===== config.mk =====
export PLATFORM = asap7
export DESIGN_NAME = fexp2_top
export DESIGN_NICKNAME = d
export VERILOG_FILES = /design/src/rtl/fexp2_top.sv
export SDC_FILE = /design/constraint.sdc
export NUM_CORES = 1
export LEC_CHECK = 0
export ABC_AREA = 1
export BUFFER_PORTS_ARGS = -buffer_cell BUFx3_ASAP7_75t_R
export CAP_MARGIN = 10
export CORE_MARGIN = 2
export CORE_UTILIZATION = 45
export CORNER = TC
export CTS_BUF_LIST = BUFx4_ASAP7_75t_R
export DETAILED_ROUTE_END_ITERATION = 12
export GPL_TIMING_DRIVEN = 0
export PLACE_DENSITY_LB_ADDON = 0.05
export RECOVER_POWER = 25
export SLEW_MARGIN = 20
export SYNTH_ARGS = -nofsm -noshare
export SYNTH_HDL_FRONTEND = slang
export SYNTH_SLANG_ARGS = --single-unit

===== constraint.sdc =====
# times in ps, capacitances in fF
create_clock -name clk -period 1685 [get_ports clk]
set_input_delay 168.5 -clock clk [delete_from_list [all_inputs] [get_ports clk]]
set_output_delay 168.5 -clock clk [all_outputs]
set_load 1 [all_outputs]

===== src/rtl/fexp2_top.sv =====
// rtl/fexp2_top.sv - iterative bfloat16 base-2 antilogarithm, y = 2^x
module fexp2_top #(
    parameter int EXP_WIDTH = 8,
    parameter int MAN_WIDTH = 7,
    parameter int BIAS      = 127,
    parameter int FRAC_W    = 16,
    parameter int INT_W     = 8
) (
    input  logic                 clk,
    input  logic                 rst_n,
    input  logic                 sign,
    input  logic [EXP_WIDTH-1:0] exponent,
    input  logic [MAN_WIDTH-1:0] fractional,
    input  logic                 valid_i,
    output logic                 ready_o,
    output logic                 s_res_o,
    output logic [EXP_WIDTH-1:0] e_res_o,
    output logic [MAN_WIDTH-1:0] f_res_o,
    output logic                 valid_o
);

    localparam int FIX_W = INT_W + FRAC_W;
    localparam int ACC_W = FRAC_W + 1;
    localparam int K_W   = $clog2(FRAC_W + 1);
    localparam int ER_W  = EXP_WIDTH + 2;

    localparam logic signed [ER_W-1:0] BIAS_S  = ER_W'(BIAS);
    localparam logic signed [ER_W-1:0] E_MAX   = ER_W'(INT_W - 1);
    localparam logic signed [ER_W-1:0] SH_OFS  = ER_W'(FRAC_W - MAN_WIDTH);
    localparam logic signed [ER_W-1:0] ER_TOP  = ER_W'((1 << EXP_WIDTH) - 1);
    localparam logic [K_W-1:0]         K_LAST  = K_W'(FRAC_W);
    localparam logic [ACC_W-1:0]       ACC_ONE = ACC_W'(1) << FRAC_W;
    localparam logic [EXP_WIDTH-1:0]   EXP_ONES = '1;
    localparam logic [EXP_WIDTH-1:0]   EXP_BIAS = EXP_WIDTH'(BIAS);
    localparam logic [MAN_WIDTH-1:0]   MAN_QNAN = MAN_WIDTH'(1) << (MAN_WIDTH - 1);

    typedef enum logic [1:0] {
        IDLE,
        ALIGN,
        ITER,
        PACK
    } state_t;

    typedef enum logic [2:0] {
        SP_NONE,
        SP_ONE,
        SP_NAN,
        SP_INF,
        SP_ZERO
    } special_t;

    state_t   state, state_nxt;
    special_t spec_q, spec_c;

    logic                 op_sign;
    logic [EXP_WIDTH-1:0] op_exp;
    logic [MAN_WIDTH-1:0] op_man;

    logic [INT_W-1:0]  int_q;
    logic [FRAC_W-1:0] frac_sh;
    logic [ACC_W-1:0]  acc;
    logic [K_W-1:0]    k;

    logic signed [ER_W-1:0] e_unb;
    logic signed [ER_W-1:0] sh;
    logic [ER_W-1:0]        sh_mag;
    logic [FIX_W-1:0]       mant_ext;
    logic [FIX_W-1:0]       mag;
    logic [FIX_W-1:0]       fixed;

    logic [2*ACC_W-1:0] prod;
    logic [ACC_W-1:0]   acc_mul;
    logic signed [ER_W-1:0] er;

    // 2^(2^-k) in Q1.16, rounded to nearest; table built offline for FRAC_W=16
    function automatic logic [ACC_W-1:0] rom_c(input logic [K_W-1:0] idx);
        logic [ACC_W-1:0] c;
        case (int'(idx))
            1:       c = ACC_W'(92682);
            2:       c = ACC_W'(77936);
            3:       c = ACC_W'(71468);
            4:       c = ACC_W'(68438);
            5:       c = ACC_W'(66971);
            6:       c = ACC_W'(66250);
            7:       c = ACC_W'(65892);
            8:       c = ACC_W'(65714);
            9:       c = ACC_W'(65625);
            10:      c = ACC_W'(65580);
            11:      c = ACC_W'(65558);
            12:      c = ACC_W'(65547);
            13:      c = ACC_W'(65542);
            14:      c = ACC_W'(65539);
            15:      c = ACC_W'(65537);
            16:      c = ACC_W'(65537);
            default: c = ACC_ONE;
        endcase
        return c;
    endfunction

    assign ready_o = (state == IDLE);

    // Operand decode: float -> signed Q(INT_W).FRAC_W plus special-class flag
    always_comb begin
        e_unb    = $signed({2'b00, op_exp}) - BIAS_S;
        sh       = e_unb + SH_OFS;
        sh_mag   = '0;
        mant_ext = FIX_W'({1'b1, op_man});
        mag      = '0;
        spec_c   = SP_NONE;
        if (sh[ER_W-1]) begin
            sh_mag = -sh;
            mag    = mant_ext >> sh_mag;
        end else begin
            sh_mag = sh;
            mag    = mant_ext << sh_mag;
        end
        fixed = op_sign ? -mag : mag;

        if (op_exp == '0) begin
            spec_c = SP_ONE;
        end else if (op_exp == EXP_ONES) begin
            if (op_man != '0) begin
                spec_c = SP_NAN;
            end else begin
                spec_c = op_sign ? SP_ZERO : SP_INF;
            end
        end else if (e_unb >= E_MAX) begin
            spec_c = op_sign ? SP_ZERO : SP_INF;
        end
    end

    // One conditional multiply step per cycle and the packed exponent
    always_comb begin
        prod    = {{ACC_W{1'b0}}, acc} * {{ACC_W{1'b0}}, rom_c(k)};
        acc_mul = ACC_W'(prod >> FRAC_W);
        er      = $signed({{(ER_W-INT_W){int_q[INT_W-1]}}, int_q}) + BIAS_S;
    end

    // State register
    always_ff @(posedge clk or negedge rst_n) begin
        if (!rst_n) begin
            state <= IDLE;
        end else begin
            state <= state_nxt;
        end
    end

    // Next-state: IDLE -> ALIGN -> ITER (FRAC_W cycles) -> PACK -> IDLE
    always_comb begin
        state_nxt = state;
        case (state)
            IDLE:    if (valid_i) state_nxt = ALIGN;
            ALIGN:   state_nxt = ITER;
            ITER:    if (k == K_LAST) state_nxt = PACK;
            PACK:    state_nxt = IDLE;
            default: state_nxt = IDLE;
        endcase
    end

    // Operand latch, iteration datapath and result registers
    always_ff @(posedge clk or negedge rst_n) begin
        if (!rst_n) begin
            op_sign <= 1'b0;
            op_exp  <= '0;
            op_man  <= '0;
            int_q   <= '0;
            frac_sh <= '0;
            spec_q  <= SP_NONE;
            acc     <= '0;
            k       <= '0;
            s_res_o <= 1'b0;
            e_res_o <= '0;
            f_res_o <= '0;
            valid_o <= 1'b0;
        end else begin
            valid_o <= 1'b0;
            case (state)
                IDLE: begin
                    if (valid_i) begin
                        op_sign <= sign;
                        op_exp  <= exponent;
                        op_man  <= fractional;
                    end
                end
                ALIGN: begin
                    int_q   <= fixed[FIX_W-1:FRAC_W];
                    frac_sh <= fixed[FRAC_W-1:0];
                    spec_q  <= spec_c;
                    acc     <= ACC_ONE;
                    k       <= K_W'(1);
                end
                ITER: begin
                    // fraction bits are consumed MSB first, matching C_1, C_2, ...
                    if (frac_sh[FRAC_W-1]) begin
                        acc <= acc_mul;
                    end
                    frac_sh <= frac_sh << 1;
                    k       <= k + K_W'(1);
                end
                PACK: begin
                    s_res_o <= 1'b0;
                    valid_o <= 1'b1;
                    case (spec_q)
                        SP_ONE: begin
                            e_res_o <= EXP_BIAS;
                            f_res_o <= '0;
                        end
                        SP_NAN: begin
                            e_res_o <= EXP_ONES;
                            f_res_o <= MAN_QNAN;
                        end
                        SP_INF: begin
                            e_res_o <= EXP_ONES;
                            f_res_o <= '0;
                        end
                        SP_ZERO: begin
                            e_res_o <= '0;
                            f_res_o <= '0;
                        end
                        default: begin
                            if (er <= 0) begin
                                e_res_o <= '0;
                                f_res_o <= '0;
                            end else if (er >= ER_TOP) begin
                                e_res_o <= EXP_ONES;
                                f_res_o <= '0;
                            end else begin
                                e_res_o <= er[EXP_WIDTH-1:0];
                                f_res_o <= acc[FRAC_W-1 -: MAN_WIDTH];
                            end
                        end
                    endcase
                end
                default: ;
            endcase
        end
    end

endmodule


==> run metrics <==
Worst Path Arrival 1102 ps; sequential element share of the synthesized area 13.67%; clock latency at the later pin of the worst-skew pair 70 ps; CP top delay family adder cells; width of the die 26.62 µm; GP Congestion 0.6227; Gate Count Post-Synth 2115; RSZ-0062 raised after global routing false; largest net degree at the start of global routing 26; First-pass DRT Iterations 4; Die Y 26.62 µm; Area after DPL 242.6 µm²; layout cell share with drive strength beyond 1 24.30%; crit-path max cell delay 82 ps; worst slack at placement 627.0 ps; worst setup margin 635.6 ps; Hold Path End e_res_o[7]; WL final 5787 µm; clk buf depth 2; fin crit period 1049 ps; CP Capture Type register; Setup violations, final 0; Final #Nets 2446; Sink Count 83; # diodes 0; status completed; Iter 0 DRT Violations 306; Setup TNS Final 0 ps; routed length per instance 2.394 µm; first-pass GRT wire length 8922 µm; slew margin rel. 59.32%; H-tree levels 3; critical path's slowest cell DFFASRHQNx1; routed vias 17090; grt ovf 0; reg-to-reg slack, setup 636 ps; vias in the first global route 16120; setup bufs post-CTS 0; commonest non-fill, non-tap cell in the layout INVx1; Worst Hold Class reg -> reg; CP Max Fanout 10; WS Path Type reg -> reg; CP Data Required Time 1737 ps; vias per cell 7.070; CP bufs+invs 8; Max-Cap Viols 0; gr usage total 9.990%; CTS clk-pin slew, worst paths 30 ps; CTS buffer count 9; RR Endpoint acc[11]; FP Rows 83; Synth Register Bits 83; Residual DRC 0; IO Port Bufs 35; Critical Path Start Type register; Worst Tran Pin Value 130.2 ps; Slew Viols, Final 0; initial core utilization 45.62%; Reg2Reg Depth 29; final hold vios 0; dpl hpwl 4871 µm; Resized Gates After CTS 0; CTS tree built; min-delay src e_res_o[7]; final instance area 244.0 µm²; area delta synth->final 5.979%; largest area contributor in the netlist FAx1; crit path from k[1]; mean area per synthesized cell 0.1089 µm²; Max Fclk 952.9 MHz; number of synthesis warnings 1; crit-path most repeated cell INVx1; area occupied by multi-input gates 169.9 µm²; most frequent cells in the layout 492 x INVx1, 215 x NOR2x1, 192 x AND2x2, 181 x FAx1, 148 x AO21x1; die area 708.5 µm²; Synth top area share 16.05%; Final period util 62.28%; Synth cell types 47; worst r2r src k[1]; Final Skew 5.363 ps; mapped cell area 230.2 µm²; Synth area leaders FAx1 16%, DFFASRHQNx1 14%, INVx1 9.3%; register area 31.46 µm²; # IOs 37; root buf cell BUFx4; Filler cells 2957; antenna viol nets, final 0; core box area 504.6 µm²; # hold bufs at CTS 0; cell count of the worst hold path 1
## cells in the mapped netlist (all sizes together)
cell type and instances:
OR2 3, OA21 32, OAI21 70, OR5 5, OR3 23, TIEHI 1
NOR2 220, AO32 14, OR4 3, AND4 6, AND2 193, OA22 1
AOI21 74, AO221 9, AO21 149, TIELO 1, AND3 84, AO22 11
MAJ 3, AOI22 13, XOR2 128, INV 499, AOI211 3, AND5 1
OAI22 8, BUF 88, XNOR2 21, OA211 5, NAND3 22, DFFASRHQN 83
FA 181, NOR3 9, NAND2 152
## flip-flops by register name (all words and copies together) (netlist names)
| register | cells |
|---|---|
| acc | 17 |
| frac_sh | 16 |
| e_res_o | 8 |
| int_q | 8 |
| op_exp | 8 |
| f_res_o | 7 |
| op_man | 7 |
| k | 5 |
| spec_q | 3 |
| state | 2 |
| op_sign | 1 |
| valid_o | 1 |
## worst reg2reg max path: cells and delay by family, from the launching register on
family,cells,stage delay [ps]
buf+inv,8,229
simple gates,9,218
compound gates,6,146
flops,1,82
fa+ha+maj,6,359
## cell families after synthesis
| group | count (synthesis) | share of synthesized area [%] |
|---|---|---|
| AO/OA/AOI/OAI | 389 | 18.16 |
| other | 2 | 0.03800 |
| AND/OR/NAND/NOR | 721 | 29.02 |
| flip-flops | 83 | 13.67 |
| buffers and inverters | 587 | 12.50 |
| adder cells (fa/ha/maj) | 184 | 16.22 |
| XOR/XNOR | 149 | 10.40 |
## per-stage QoR
step                util, %  hold WS (ps)  instances
CTS                   48.44         56.40       2417
global route          48.35         58.38       2417
finish                48.35         56.24       2417
global placement      47.90         57.31       2398
detailed placement    48.08         56.96       2401
floorplan                 -         54.76       2197
## layout make-up
class / count / area share (%)
clock buffers: 10 / 0.4183
well taps: 166 / 1.984
repair buffers: 38 / 1.440
clock inverters: 6 / 0.3287
flip-flops and latches: 83 / 12.90
tie cells: 84 / 1.506
inverters: 499 / 9.012
plain buffers: 88 / 2.779
multi-input cells: 1443 / 69.64
## worst max path at each step
| stage | to | cells past startpoint | slack (ps) |
|---|---|---|---|
| after floorplan | acc[14] | 28 | 790 |
| after global placement | acc[11] | 29 | 633 |
| after detailed placement | acc[11] | 30 | 627 |
| after CTS | acc[11] | 30 | 626 |
| after global routing | acc[11] | 30 | 566 |
| final | acc[11] | 29 | 636 |
## per-layer routing
| metal | track usage, % | routed length [µm] | part of all wire (%) | vias to the layer above |
|---|---|---|---|---|
| M1 | - | - | - | 6220 |
| M7 | 0 | 0 | 0 | - |
| M6 | 0 | 2 | 0.035 | 0 |
| M4 | 1.682 | 465 | 8.0 | 60 |
| M5 | 1.231 | 76 | 1.3 | 2 |
| M3 | 22.27 | 3089 | 53 | 875 |
| M2 | 22.85 | 2152 | 37 | 9931 |
Power is not shown: default switching activity piles up to over one toggle a cycle in this logic, so the estimate is an artifact.
